==> src/rtl/pio_fifo_pair.sv <==
// Paired TX/RX first-word-fall-through FIFOs sharing two storage banks, joinable for double depth.
// Pushes are visible at dout one cycle later; a push while full or a pull while empty is refused and flagged.
module pio_fifo_pair #(
  parameter int WIDTH = 32,
  parameter int DEPTH = 4,
  localparam int LW = $clog2(DEPTH) + 2
) (
  input  logic             clk,
  input  logic             reset,
  input  logic             join_tx,
  input  logic             join_rx,
  input  logic             tx_push,
  input  logic [WIDTH-1:0] tx_din,
  input  logic             tx_pull,
  output logic [WIDTH-1:0] tx_dout,
  output logic             tx_empty,
  output logic             tx_full,
  output logic [LW-1:0]    tx_level,
  input  logic             rx_push,
  input  logic [WIDTH-1:0] rx_din,
  input  logic             rx_pull,
  output logic [WIDTH-1:0] rx_dout,
  output logic             rx_empty,
  output logic             rx_full,
  output logic [LW-1:0]    rx_level,
  input  logic [3:0]       flags_clr,
  output logic [3:0]       flags
);

  localparam int PW = $clog2(DEPTH) + 1;
  localparam logic [1:0] MODE_NONE = 2'd0;
  localparam logic [1:0] MODE_TXJ  = 2'd1;
  localparam logic [1:0] MODE_RXJ  = 2'd2;
  localparam logic [LW-1:0] CAP_ONE = LW'(DEPTH);
  localparam logic [LW-1:0] CAP_TWO = LW'(2 * DEPTH);

  logic [WIDTH-1:0] r_mem [2*DEPTH];
  logic [1:0]       r_mode;
  logic [LW-1:0]    r_tx_level, r_rx_level;
  logic [PW-1:0]    r_tx_wptr, r_tx_rptr, r_rx_wptr, r_rx_rptr;
  logic [3:0]       r_flags;

  logic [1:0]       w_mode;
  logic             w_flush;
  logic [LW-1:0]    w_tx_cap, w_rx_cap;
  logic [PW-1:0]    w_rx_base, w_rx_waddr, w_rx_raddr;
  logic             w_tx_empty, w_tx_full, w_rx_empty, w_rx_full;
  logic             w_tx_do_push, w_tx_do_pull, w_rx_do_push, w_rx_do_pull;
  logic             w_tx_over, w_tx_under, w_rx_over, w_rx_under;

  function automatic logic [PW-1:0] f_next(input logic [PW-1:0] p, input logic [LW-1:0] cap);
    return ({1'b0, p} == cap - LW'(1)) ? '0 : p + PW'(1);
  endfunction

  always_comb begin
    w_mode = MODE_NONE;
    if (join_tx)      w_mode = MODE_TXJ;
    else if (join_rx) w_mode = MODE_RXJ;
    w_flush = (w_mode != r_mode);

    // Capacity follows the registered mode, so a join takes effect after its flush cycle.
    w_tx_cap = CAP_ONE;
    w_rx_cap = CAP_ONE;
    case (r_mode)
      MODE_TXJ: begin w_tx_cap = CAP_TWO; w_rx_cap = '0; end
      MODE_RXJ: begin w_tx_cap = '0;      w_rx_cap = CAP_TWO; end
      default:  ;
    endcase
  end

  assign w_rx_base  = (r_mode == MODE_NONE) ? PW'(DEPTH) : '0;
  assign w_rx_waddr = w_rx_base + r_rx_wptr;
  assign w_rx_raddr = w_rx_base + r_rx_rptr;

  assign w_tx_empty = (r_tx_level == '0);
  assign w_tx_full  = (r_tx_level == w_tx_cap);
  assign w_rx_empty = (r_rx_level == '0);
  assign w_rx_full  = (r_rx_level == w_rx_cap);

  assign w_tx_do_push = tx_push & ~w_tx_full  & ~w_flush;
  assign w_tx_do_pull = tx_pull & ~w_tx_empty & ~w_flush;
  assign w_rx_do_push = rx_push & ~w_rx_full  & ~w_flush;
  assign w_rx_do_pull = rx_pull & ~w_rx_empty & ~w_flush;

  assign w_tx_over  = tx_push & w_tx_full  & ~w_flush;
  assign w_tx_under = tx_pull & w_tx_empty & ~w_flush;
  assign w_rx_over  = rx_push & w_rx_full  & ~w_flush;
  assign w_rx_under = rx_pull & w_rx_empty & ~w_flush;

  always_ff @(posedge clk) begin
    if (w_tx_do_push) r_mem[r_tx_wptr]  <= tx_din;
    if (w_rx_do_push) r_mem[w_rx_waddr] <= rx_din;
  end

  always_ff @(posedge clk) begin
    if (reset) begin
      r_mode     <= MODE_NONE;
      r_tx_level <= '0;
      r_rx_level <= '0;
      r_tx_wptr  <= '0;
      r_tx_rptr  <= '0;
      r_rx_wptr  <= '0;
      r_rx_rptr  <= '0;
      r_flags    <= '0;
    end else begin
      r_mode  <= w_mode;
      r_flags <= (r_flags & ~flags_clr) | {w_rx_under, w_rx_over, w_tx_under, w_tx_over};
      if (w_flush) begin
        r_tx_level <= '0;
        r_rx_level <= '0;
        r_tx_wptr  <= '0;
        r_tx_rptr  <= '0;
        r_rx_wptr  <= '0;
        r_rx_rptr  <= '0;
      end else begin
        if (w_tx_do_push) r_tx_wptr <= f_next(r_tx_wptr, w_tx_cap);
        if (w_tx_do_pull) r_tx_rptr <= f_next(r_tx_rptr, w_tx_cap);
        if (w_rx_do_push) r_rx_wptr <= f_next(r_rx_wptr, w_rx_cap);
        if (w_rx_do_pull) r_rx_rptr <= f_next(r_rx_rptr, w_rx_cap);
        if (w_tx_do_push & ~w_tx_do_pull)      r_tx_level <= r_tx_level + LW'(1);
        else if (~w_tx_do_push & w_tx_do_pull) r_tx_level <= r_tx_level - LW'(1);
        if (w_rx_do_push & ~w_rx_do_pull)      r_rx_level <= r_rx_level + LW'(1);
        else if (~w_rx_do_push & w_rx_do_pull) r_rx_level <= r_rx_level - LW'(1);
      end
    end
  end

  assign tx_dout  = r_mem[r_tx_rptr];
  assign rx_dout  = r_mem[w_rx_raddr];
  assign tx_empty = w_tx_empty;
  assign tx_full  = w_tx_full;
  assign tx_level = r_tx_level;
  assign rx_empty = w_rx_empty;
  assign rx_full  = w_rx_full;
  assign rx_level = r_rx_level;
  assign flags    = r_flags;

endmodule
==> config.mk <==
export PLATFORM = asap7
export DESIGN_NAME = pio_fifo_pair
export DESIGN_NICKNAME = d
export VERILOG_FILES = /design/src/rtl/pio_fifo_pair.sv
export SDC_FILE = /design/constraint.sdc
export NUM_CORES = 1
export LEC_CHECK = 0
export BUFFER_PORTS_ARGS = -buffer_cell BUFx2_ASAP7_75t_R
export CAP_MARGIN = 10
export CELL_PAD_IN_SITES_DETAIL_PLACEMENT = 1
export CELL_PAD_IN_SITES_GLOBAL_PLACEMENT = 1
export CORE_MARGIN = 0.75
export CORE_UTILIZATION = 45
export CORNER = BC
export CTS_BUF_LIST = BUFx4_ASAP7_75t_R
export DETAILED_ROUTE_END_ITERATION = 8
export PLACE_DENSITY = 0.81
export SYNTH_ARGS = -nofsm -noshare
export SYNTH_HDL_FRONTEND = slang
export SYNTH_SLANG_ARGS = --single-unit
==> constraint.sdc <==
# times in ps, capacitances in fF
create_clock -name clk -period 860 [get_ports clk]
set_input_delay 172 -clock clk [delete_from_list [all_inputs] [get_ports clk]]
set_output_delay 172 -clock clk [all_outputs]
set_load 1 [all_outputs]
==> results.tsv, run 1 <==
stage	metric	value	unit
placed_design	hpwl	4820	µm
clock_network	numCtsBuffers	52	
global_route	grt.m2_usage	34.1	%
pwr	power_frac_comb	29.8	%
clock_network	cts_setup_buffers	0	
critical_path	cpMaxStageDelayCell	DFFHQNx3	
routing	drt-initial-drc-count	830	
worst_hold_path	min_from	r_tx_rptr[2]	
finish	nets	2355	
global_route	top_usage_layer	M2	
global_route	grt_overflow	0	
pwr	swShare	27.7	%
finish	fill_cells	4011	
sta	relSlewSlack	0.728	%
global_route	grt_pass1_vias	21600	
finish	diodes	0	
clock_network	clk-insertion-delay-late	78	ps
outcome	status	finished clean	
logic_synthesis	netlist-cell-type-count	38	
clock_network	clk_pin_slew	13	ps
finish	drive_gt1_share	39.2	%
pwr	power_density	5230	nW/µm²
sta	fmax	1640	MHz
clock_network	clock_path_buffers	3	
floorplan	dieHeight	26.0	µm
finish	fin_util	47.2	%
sta	worst_slew_pin_slew	318	ps
critical_path	cp.required	688	ps
clock_network	cts_sinks	285	
routing	avgViaCountPerCell	9.59	
logic_synthesis	synth_fa_ha_area_share	0.151	%
critical_path	cp.arrival	439	ps
logic_synthesis	synthSimpleGateAreaFrac	16.8	%
routing	m4_length	1260	µm
pwr	p_int	1.06	mW
routing	drtAntennaViolNets	0	
logic_synthesis	avgSynthCellArea	0.119	µm²
logic_synthesis	netlist_instances	2273	
floorplan	row_count	90	
logic_synthesis	synth_top_area_share	30.7	%
pwr	switchingPower	0.407	mW
floorplan	start_util	45.5	%
clock_network	h-tree-depth	2	
job	max-cap-violations	0	
critical_path	r2r_slack	470	ps
pwr	leakage	182	nW
critical_path	r2r_cells	6	
sta	drv_slew	0	
sta	rsz0062_at_grt	no	
routing	route.final.wire_length	8750	µm
routing	dr_total_vias	23900	
logic_synthesis	yosys_most_used_dff	DFFHQNx1	
floorplan	chipWidth	26.0	µm
critical_path	r2r_start	r_mode[0]	
critical_path	r2r_end	r_mem[2][17]	
worst_hold_path	holdPathStages	1	
routing	wl_m2	2880	µm
placed_design	place_congestion	0.563	
sta	finalCritPeriodShare	71.0	%
logic_synthesis	synth_area_leaders	DFFHQNx1, AO221x1, OA21x2, OA211x2, NAND2x1	
finish	final_area	281	µm²
logic_synthesis	synth_compound_area_share	41.0	%
sta	setup-tns-final	0	ps
critical_path	path_max_fanout	99	
critical_path	worst_setup_path_end_kind	primary output	
logic_synthesis	ys_seq_elements	285	
pwr	ir_drop	1.46	mV
clock_network	cts-root-buf	BUFx4	
clock_network	post_cts_resize_count	0	
critical_path	crit_type	flip-flop to primary output	
critical_path	path_cells	BUFx6f, OA211x2, AO21x1, OA21x2, BUFx2	
logic_synthesis	synthXorXnorAreaFrac	0.656	%
pwr	pwr-share-seq	42.2	%
floorplan	coreArea	596	µm²
logic_synthesis	synth_comb_area_leader	compound AO/OA/AOI/OAI gates	
finish	area_delta_synth_final	3.69	%
sta	finClkSkew	7.09	ps
sta	hold_viol_final	0	
sta	period_needed	611	ps
routing	routedWlPerCell	3.51	µm
logic_synthesis	yosys.area.top_type	DFFHQNx1	
global_route	use_m4	3.83	%
routing	drc	0	
global_route	globalRoutem3Util	31.5	%
clock_network	cts_tree	done	
placed_design	placed_cell_area	273	µm²
floorplan	die-area	678	µm²
clock_network	cts_hold_buffers	0	
logic_synthesis	synthesis.nets	2351	
placed_design	io_buffers	155	
global_route	grt_pass1_wl	12600	µm
global_route	grtUsageTotal	15.1	%
global_route	grt_start_max_net_pins	121	
logic_synthesis	synth_area	271	µm²
pwr	power_frac_clock	27.9	%
floorplan	ioPinCount	156	
routing	dr.pass1.iters	5	
routing	dr_wl_m3	4280	µm
critical_path	worst_setup_path_start_kind	flip-flop	
sta	setup_viol_count_final	0	
logic_synthesis	yosysSeqAreaShare	30.7	%
critical_path	max_stage_delay	90	ps
worst_hold_path	hp-class	flip-flop to flip-flop	
logic_synthesis	synthArstFlopShare	0	%
logic_synthesis	synth_warnings	1	
[per-layer routing]
metal	vias up	share of wire (%)
M7	-	0
M3	2221	49
M5	2	3.6
M1	8180	-
M2	13200	33
M6	0	0.023
M4	312	14
[registers in the layout, indices dropped and copies added, names as in the netlist, named ones only]
register,count
flags,4
r_mem,256
r_mode,2
r_rx_rptr,3
r_rx_wptr,3
r_tx_rptr,3
r_tx_wptr,3
rx_level,4
tx_level,4
[area by class of cell]
| class | instances | area, µm² | area share, % |
|---|---|---|---|
| multi-input combinational | 1474 | 159 | 56.5 |
| sequential | 285 | 83.2 | 29.6 |
| inverter | 299 | 13.2 | 4.68 |
| timing repair buffer | 165 | 12.3 | 4.39 |
| clock buffer | 75 | 7.65 | 2.72 |
| tap | 180 | 5.25 | 1.87 |
| clock inverter | 13 | 0.773 | 0.275 |
[critical path, delay by kind of cell (launching register included)]
| kind | cells | cell delay (ps) |
|---|---|---|
| AOI/OAI and AO/OA | 3 | 95 |
| buffers and inverters | 2 | 69 |
| DFF | 1 | 90 |
[placed cells by master (no fill, tap or decap), drive strengths merged]
master and count:
OR3 75, OR2 2, AND3 29, OR5 2, XNOR2 8, NOR2 71
XOR2 3, OA21 329, AO31 6, AND5 2, INV 312, DFFHQN 285
NOR3 2, OAI22 2, AOI22 1, AOI21 4, AO21 142, BUF 240
AO221 247, OA211 197, NAND3 1, AO32 5, AND4 17, AOI211 2
OR4 7, FA 2, OA31 11, AND2 83, OAI21 4, NAND2 220
[cell families after synthesis]
group / count (synthesis)
AOI/OAI and AO/OA: 950
xor gates and xnor gates: 11
adders and majority gates: 2
buffers and inverters: 514
DFF: 285
and+or+nand+nor: 511
[power by group through the flow]
stage | logic (mW) | registers, mW | clock network, mW
after CTS | 0.438 | 0.621 | 0.408
final | 0.438 | 0.621 | 0.411
after global placement | 0.430 | 0.636 | 0
after detailed placement | 0.436 | 0.638 | 0
after global routing | 0.456 | 0.624 | 0.427
after floorplan | 0.350 | 0.633 | 0
[worst max-delay path by stage]
stage	from	endpoint	slack, ps	cells after the start
after CTS	flip-flop	tx_dout[19]	283	5
after floorplan	join_tx	rx_level[2]	461	11
final	r_rx_rptr[0]	rx_dout[16]	249	5
after detailed placement	join_tx	r_mem[1][7]	363	8
after global routing	r_rx_rptr[0]	rx_dout[16]	246	5
after global placement	flip-flop	tx_dout[29]	368	5
[synthesized netlist by cell type (2+ instances only)]
cell type / count
FAx1: 2
OAI22x1: 2
OR5x1: 2
BUFx6f: 3
AND3x1: 28
NAND2x1: 220
AND5x1: 2
OA31x2: 11
AND4x2: 2
OR3x1: 73
AND2x2: 83
AO31x2: 6
BUFx3: 13
AO21x1: 142
DFFHQNx1: 285
OA211x2: 197
BUFx2: 198
NOR2x1: 71
INVx2: 5
OA21x2: 329
AND4x1: 15
AO32x1: 5
XNOR2x2: 8
XOR2x2: 2
AOI21x1: 4
INVx1: 294
OAI21x1: 4
OR4x1: 7
OR3x2: 2
OR2x2: 2
AO221x1: 247
AOI211x1: 2
NOR3x1: 2
[per-stage QoR]
stage / instances / setup slack, ps / power (mW) / hold slack (ps)
floorplan: 2273 / 461 / 0.983 / 41.7
finish: 2491 / 249 / 1.47 / 44.2
detailed placement: 2403 / 363 / 1.07 / 43.6
global placement: 2403 / 368 / 1.07 / 43.1
CTS: 2491 / 283 / 1.47 / 43.9
global route: 2491 / 246 / 1.51 / 45.9
Power figures use the tool's default switching activity.
==> inputs of run 2 (changes only) <==
--- a/config.mk
+++ b/config.mk
@@ -10,11 +10,11 @@
 export CELL_PAD_IN_SITES_DETAIL_PLACEMENT = 1
 export CELL_PAD_IN_SITES_GLOBAL_PLACEMENT = 1
 export CORE_MARGIN = 0.75
-export CORE_UTILIZATION = 45
+export CORE_UTILIZATION = 44
 export CORNER = BC
 export CTS_BUF_LIST = BUFx4_ASAP7_75t_R
 export DETAILED_ROUTE_END_ITERATION = 8
-export PLACE_DENSITY = 0.81
+export PLACE_DENSITY = 0.83
 export SYNTH_ARGS = -nofsm -noshare
 export SYNTH_HDL_FRONTEND = slang
 export SYNTH_SLANG_ARGS = --single-unit
==> constraint.sdc (replaced) <==
# times in ps, capacitances in fF
create_clock -name clk -period 515 [get_ports clk]
set_input_delay 103 -clock clk [delete_from_list [all_inputs] [get_ports clk]]
set_output_delay 103 -clock clk [all_outputs]
set_load 1 [all_outputs]
==> run 2 against run 1 <==
Compared with the run above:
- die area increased by 2.1%
- cell count increased by 1.2%
- worst hold slack got worse by 4.4 ps
- utilization decreased by 0.54 points
- combinational power increased by 68%
- global-route usage decreased by 0.51 points
- clock-buffer cell count increased by 9
- clock skew decreased by 3.4 ps
- setup slack got worse by 220 ps
- clock power increased by 74%
- register-to-register slack got worse by 340 ps
- sequential power increased by 67%
- critical path type unchanged
- highest routed layer is now M7
==> results.tsv, run 2 (same netlist as run 1, synthesis figures left out) <==
stage	metric	value	unit	change
outcome	status	finished clean		unchanged
clock_network	clock_path_buffers	3		unchanged
finish	regMostFlops	r_mem		unchanged
critical_path	cpMaxStageDelayCell	INVx1		was DFFHQNx3
critical_path	worst_setup_path_end_kind	primary output		unchanged
pwr	leakage	186	nW	was 182 nW
clock_network	clk-insertion-delay-late	77	ps	was 78 ps
placed_design	hpwl	5150	µm	was 4820 µm
sta	setup-tns-final	0	ps	unchanged
finish	area_delta_synth_final	4.78	%	was 3.69%
floorplan	start_util	44.5	%	was 45.5%
clock_network	cts_tree	done		unchanged
critical_path	crit_type	flip-flop to primary output		unchanged
sta	finClkSkew	3.72	ps	was 7.09 ps
floorplan	ioPinCount	156		unchanged
critical_path	path_cells	INVx1, BUFx6f, OA211x2, AO21x1, OA21x2, BUFx2		was BUFx6f, OA211x2, AO21x1, OA21x2, BUFx2
sta	relSlewSlack	23.9	%	was 0.728%
placed_design	place_congestion	0.582		was 0.563
worst_hold_path	hp-class	input port to flip-flop		was flip-flop to flip-flop
clock_network	post_cts_resize_count	0		unchanged
sta	rsz0062_at_grt	no		unchanged
clock_network	cts-root-buf	BUFx4		unchanged
global_route	grtUsageTotal	14.6	%	was 15.1%
clock_network	cts_hold_buffers	0		unchanged
sta	period_needed	489	ps	
clock_network	cts_setup_buffers	0		unchanged
finish	final_area	284	µm²	was 281 µm²
job	max-cap-violations	0		unchanged
routing	routedWlPerCell	3.44	µm	was 3.51 µm
floorplan	row_count	91		was 90
floorplan	coreArea	609	µm²	was 596 µm²
routing	dr_wl_m3	4280	µm	about the same
sta	fmax	2040	MHz	
critical_path	cp.arrival	386	ps	was 439 ps
critical_path	worst_setup_path_start_kind	flip-flop		unchanged
critical_path	path_max_fanout	38		was 99
finish	diodes	0		unchanged
global_route	grt_pass1_wl	12600	µm	about the same
floorplan	chipWidth	26.3	µm	was 26.0 µm
sta	worst_slew_pin_slew	243	ps	was 318 ps
pwr	ir_drop	2.04	mV	was 1.46 mV
sta	setup_viol_count_final	0		unchanged
floorplan	dieHeight	26.3	µm	was 26.0 µm
clock_network	clk_pin_slew	13	ps	about the same
finish	final_common_cell	OA21x2		unchanged
critical_path	cp.required	412	ps	was 688 ps
floorplan	die-area	693	µm²	was 678 µm²
pwr	power_density	8750	nW/µm²	was 5230 nW/µm²
clock_network	h-tree-depth	2		unchanged
sta	drv_slew	0		unchanged
global_route	grt_overflow	0		unchanged
clock_network	cts_sinks	285		unchanged
finish	drive_gt1_share	39.8	%	was 39.2%
critical_path	max_stage_delay	82	ps	was 90 ps
global_route	grt_pass1_vias	21700		was 21600
sta	finalCritPeriodShare	95.0	%	
finish	layout_common_cells	OA21x2, INVx1, DFFHQNx1, AO221x1, NAND2x1		unchanged
placed_design	placed_cell_area	275	µm²	was 273 µm²
routing	avgViaCountPerCell	9.39		was 9.59
routing	wl_m2	2800	µm	was 2880 µm
clock_network	numCtsBuffers	51		was 52
routing	route.final.wire_length	8660	µm	was 8750 µm
routing	m4_length	1290	µm	was 1260 µm
routing	drtAntennaViolNets	0		unchanged
finish	nets	2380		was 2355
routing	dr_total_vias	23700		was 23900
routing	drt-initial-drc-count	626		was 830
finish	largest_register_ffs	256		unchanged
global_route	grt_start_max_net_pins	81		was 121
routing	dr.pass1.iters	4		was 5
routing	drc	0		unchanged
sta	hold_viol_final	0		unchanged
placed_design	io_buffers	155		unchanged
[run 2: cell count changes in the layout (fill, tap and decap cells not counted), sizes merged]
cell / before / now
BUF: 240 / 275
INV: 312 / 304
[run 2: final timing paths]
path,from,end,slack [ps],cells past startpoint
setup / recovery,r_rx_rptr[1],rx_dout[6],26,6
hold / removal,join_rx,r_mode[1],40,2
setup reg to reg,r_tx_wptr[0],r_mem[7][20],130,6
hold reg to reg,r_tx_rptr[2],flip-flop,43,1
[run 2: stage by stage]
stage | util (%) | hold slack (ps) | cells | setup WS [ps] | total power [mW]
after floorplan | - | 41.7 | 2273 | 185 | 1.64
after global placement | 45.2 | 43.8 | 2431 | 112 | 1.78
after detailed placement | 45.2 | 43.7 | 2431 | 109 | 1.79
after CTS | 46.6 | 35.8 | 2520 | 33.5 | 2.48
after global routing | 46.6 | 34.5 | 2520 | 15.9 | 2.55
final | 46.6 | 39.8 | 2520 | 25.8 | 2.48
[run 2: where the power goes]
part	internal (mW)	switching (mW)	total [mW]	leakage, nW
Sequential	0.973	0.0640	1.04	46.2
Combinational	0.450	0.284	0.734	133
Clock	0.386	0.327	0.714	6.57
[run 2: worst max-delay path: cells and delay by family (launching register included)]
kind,cells,cell delay (ps)
buf+inv,3,143
flops,1,76
compound gates,3,73
[run 2: area by class of cell]
class | instances | area (µm²)
Fill cell | 4085 | 325
Multi-Input combinational cell | 1474 | 159
Sequential cell | 285 | 83.2
Timing Repair Buffer | 191 | 14.8
Inverter | 299 | 13.2
Clock buffer | 84 | 8.57
Tap cell | 182 | 5.31
Clock inverter | 5 | 0.306
[run 2: layer usage]
| layer | vias up | track usage [%] | share of wire [%] |
|---|---|---|---|
| M7 | - | 0.0321 | 0.012 |
| M6 | 2 | 0.00902 | 0.10 |
| M5 | 8 | 3.08 | 3.2 |
| M4 | 302 | 4.05 | 15 |
| M3 | 2131 | 30.8 | 49 |
| M2 | 13000 | 32.3 | 32 |
| M1 | 8232 | - | - |
==> inputs of run 3 (changes only) <==
--- a/config.mk
+++ b/config.mk
@@ -8,13 +8,13 @@
 export BUFFER_PORTS_ARGS = -buffer_cell BUFx2_ASAP7_75t_R
 export CAP_MARGIN = 10
 export CELL_PAD_IN_SITES_DETAIL_PLACEMENT = 1
-export CELL_PAD_IN_SITES_GLOBAL_PLACEMENT = 1
+export CELL_PAD_IN_SITES_GLOBAL_PLACEMENT = 2
 export CORE_MARGIN = 0.75
-export CORE_UTILIZATION = 44
+export CORE_UTILIZATION = 37
 export CORNER = BC
 export CTS_BUF_LIST = BUFx4_ASAP7_75t_R
 export DETAILED_ROUTE_END_ITERATION = 8
-export PLACE_DENSITY = 0.83
+export PLACE_DENSITY = 0.84
 export SYNTH_ARGS = -nofsm -noshare
 export SYNTH_HDL_FRONTEND = slang
 export SYNTH_SLANG_ARGS = --single-unit
==> run 3 against run 2 <==
Compared with the run above:
- maximum frequency increased by 4.6%
- register-to-register slack improved by 13 ps
- non-clock buffer count rose by 4
- setup slack better by 21 ps
- largest cell class unchanged
- largest power group unchanged
==> results.tsv, run 3 (same netlist as run 1, synthesis figures left out) <==
stage	metric	value	unit	change
clock_network	cts_setup_buffers	0		unchanged
placed_design	io_buffers	155		unchanged
finish	diodes	0		unchanged
sta	finalCritPeriodShare	90.8	%	was 95.0%
routing	drt-initial-drc-count	696		was 626
global_route	grt_start_max_net_pins	106		was 81
sta	hold_viol_final	0		unchanged
critical_path	cpMaxStageDelayCell	INVx1		unchanged
finish	nets	2384		was 2380
floorplan	coreArea	730	µm²	was 609 µm²
finish	drive_gt1_share	39.9	%	was 39.8%
sta	period_needed	468	ps	was 489 ps
job	max-cap-violations	0		unchanged
critical_path	max_stage_delay	111	ps	was 82 ps
sta	rsz0062_at_grt	no		unchanged
critical_path	path_max_fanout	33		was 38
finish	largest_register_ffs	256		unchanged
critical_path	worst_setup_path_start_kind	flip-flop		unchanged
routing	drc	0		unchanged
placed_design	place_congestion	0.567		was 0.582
worst_hold_path	hp-class	input port to flip-flop		unchanged
critical_path	worst_setup_path_end_kind	primary output		unchanged
finish	layout_common_cells	OA21x2, INVx1, DFFHQNx1, AO221x1, NAND2x1		unchanged
floorplan	ioPinCount	156		unchanged
sta	setup-tns-final	0	ps	unchanged
placed_design	dp_slack	112	ps	was 109 ps
routing	routedWlPerCell	3.52	µm	was 3.44 µm
placed_design	hpwl	5440	µm	was 5150 µm
sta	relSlewSlack	21.0	%	was 23.9%
outcome	status	finished clean		unchanged
sta	worst_slew_pin_slew	253	ps	was 243 ps
pwr	ir_drop	1.93	mV	was 2.04 mV
routing	dr.pass1.iters	7		was 4
pwr	leakage	187	nW	was 186 nW
sta	fmax	2140	MHz	was 2040 MHz
pwr	power_density	8600	nW/µm²	was 8750 nW/µm²
routing	avgViaCountPerCell	9.16		was 9.39
sta	drv_slew	0		unchanged
global_route	grtUsageTotal	12.9	%	was 14.6%
floorplan	dieHeight	28.6	µm	was 26.3 µm
floorplan	chipWidth	28.6	µm	was 26.3 µm
clock_network	cts-root-buf	BUFx4		unchanged
clock_network	cts_sinks	285		unchanged
clock_network	cts_hold_buffers	0		unchanged
critical_path	crit_type	flip-flop to primary output		unchanged
global_route	grt_pass1_vias	21500		was 21700
finish	area_delta_synth_final	5.79	%	was 4.78%
clock_network	h-tree-depth	2		unchanged
routing	dr_total_vias	23800		was 23700
clock_network	numCtsBuffers	51		unchanged
clock_network	cts_tree	done		unchanged
clock_network	clock_path_buffers	3		unchanged
global_route	grt_pass1_wl	13000	µm	was 12600 µm
critical_path	cp.required	412	ps	about the same
floorplan	start_util	37.1	%	was 44.5%
critical_path	path_cells	BUFx3, INVx1, OR3x1, OA21x2, BUFx2		was INVx1, BUFx6f, OA211x2, AO21x1, OA21x2, BUFx2
clock_network	clk-insertion-delay-late	77	ps	about the same
finish	regMostFlops	r_mem		unchanged
sta	layout_setup_ws	47.2	ps	was 25.8 ps
global_route	grt_overflow	0		unchanged
clock_network	clk_pin_slew	14	ps	was 13 ps
finish	final_common_cell	OA21x2		unchanged
sta	finClkSkew	5.69	ps	was 3.72 ps
routing	drtAntennaViolNets	0		unchanged
critical_path	cp.arrival	365	ps	was 386 ps
sta	setup_viol_count_final	0		unchanged
clock_network	post_cts_resize_count	0		unchanged
sta	whs	39.6	ps	was 39.8 ps
floorplan	row_count	100		was 91
routing	route.final.wire_length	9120	µm	was 8660 µm
floorplan	die-area	816	µm²	was 693 µm²
## run 3: worst paths after layout
check                                  start           end  slack, ps  cells past startpoint
worst min register to register  r_tx_rptr[2]     flip-flop         43                      1
worst max register to register  r_tx_wptr[0]  r_mem[7][13]        143                      6
worst max-delay path               flip-flop   tx_dout[27]         47                      5
worst min-delay path                 join_rx     r_mode[1]         40                      2
## run 3: final cells by class
class                      count  area (µm²)
inverter                     299        13.2
clock buffer                  77        7.86
timing repair buffer         195        15.8
multi-input combinational   1474         159
clock inverter                13       0.758
sequential                   285        83.2
tap                          251        7.32
fill                        4645         444
## run 3: metrics by stage
step / area (µm²) / instances / power, mW / utilization [%]
floorplan: 271 / 2273 / 1.64 / -
global placement: 278 / 2504 / 1.79 / 38.1
detailed placement: 278 / 2504 / 1.80 / 38.1
CTS: 287 / 2594 / 2.47 / 39.3
global route: 287 / 2594 / 2.54 / 39.3
finish: 287 / 2594 / 2.47 / 39.3
## run 3: report_power, final
group	switching (mW)	leakage, nW	internal (mW)
sequential	0.0637	46.2	0.973
clock	0.337	6.28	0.359
combinational	0.284	135	0.450
## run 3: per-layer routing
| metal | wire length [µm] | vias to the layer above | track usage, % |
|---|---|---|---|
| M7 | 0 | - | 0 |
| M6 | 2 | 0 | 0 |
| M5 | 249 | 4 | 2.34 |
| M4 | 1150 | 256 | 3.77 |
| M3 | 4470 | 1928 | 27.0 |
| M2 | 3250 | 13300 | 29.2 |
| M1 | - | 8241 | - |
## run 3: critical path, delay by kind of cell (launching register included)
kind	cells	cell delay (ps)
AOI/OAI and AO/OA	1	17
and+or+nand+nor	1	53
DFF	1	37
buffers and inverters	3	165
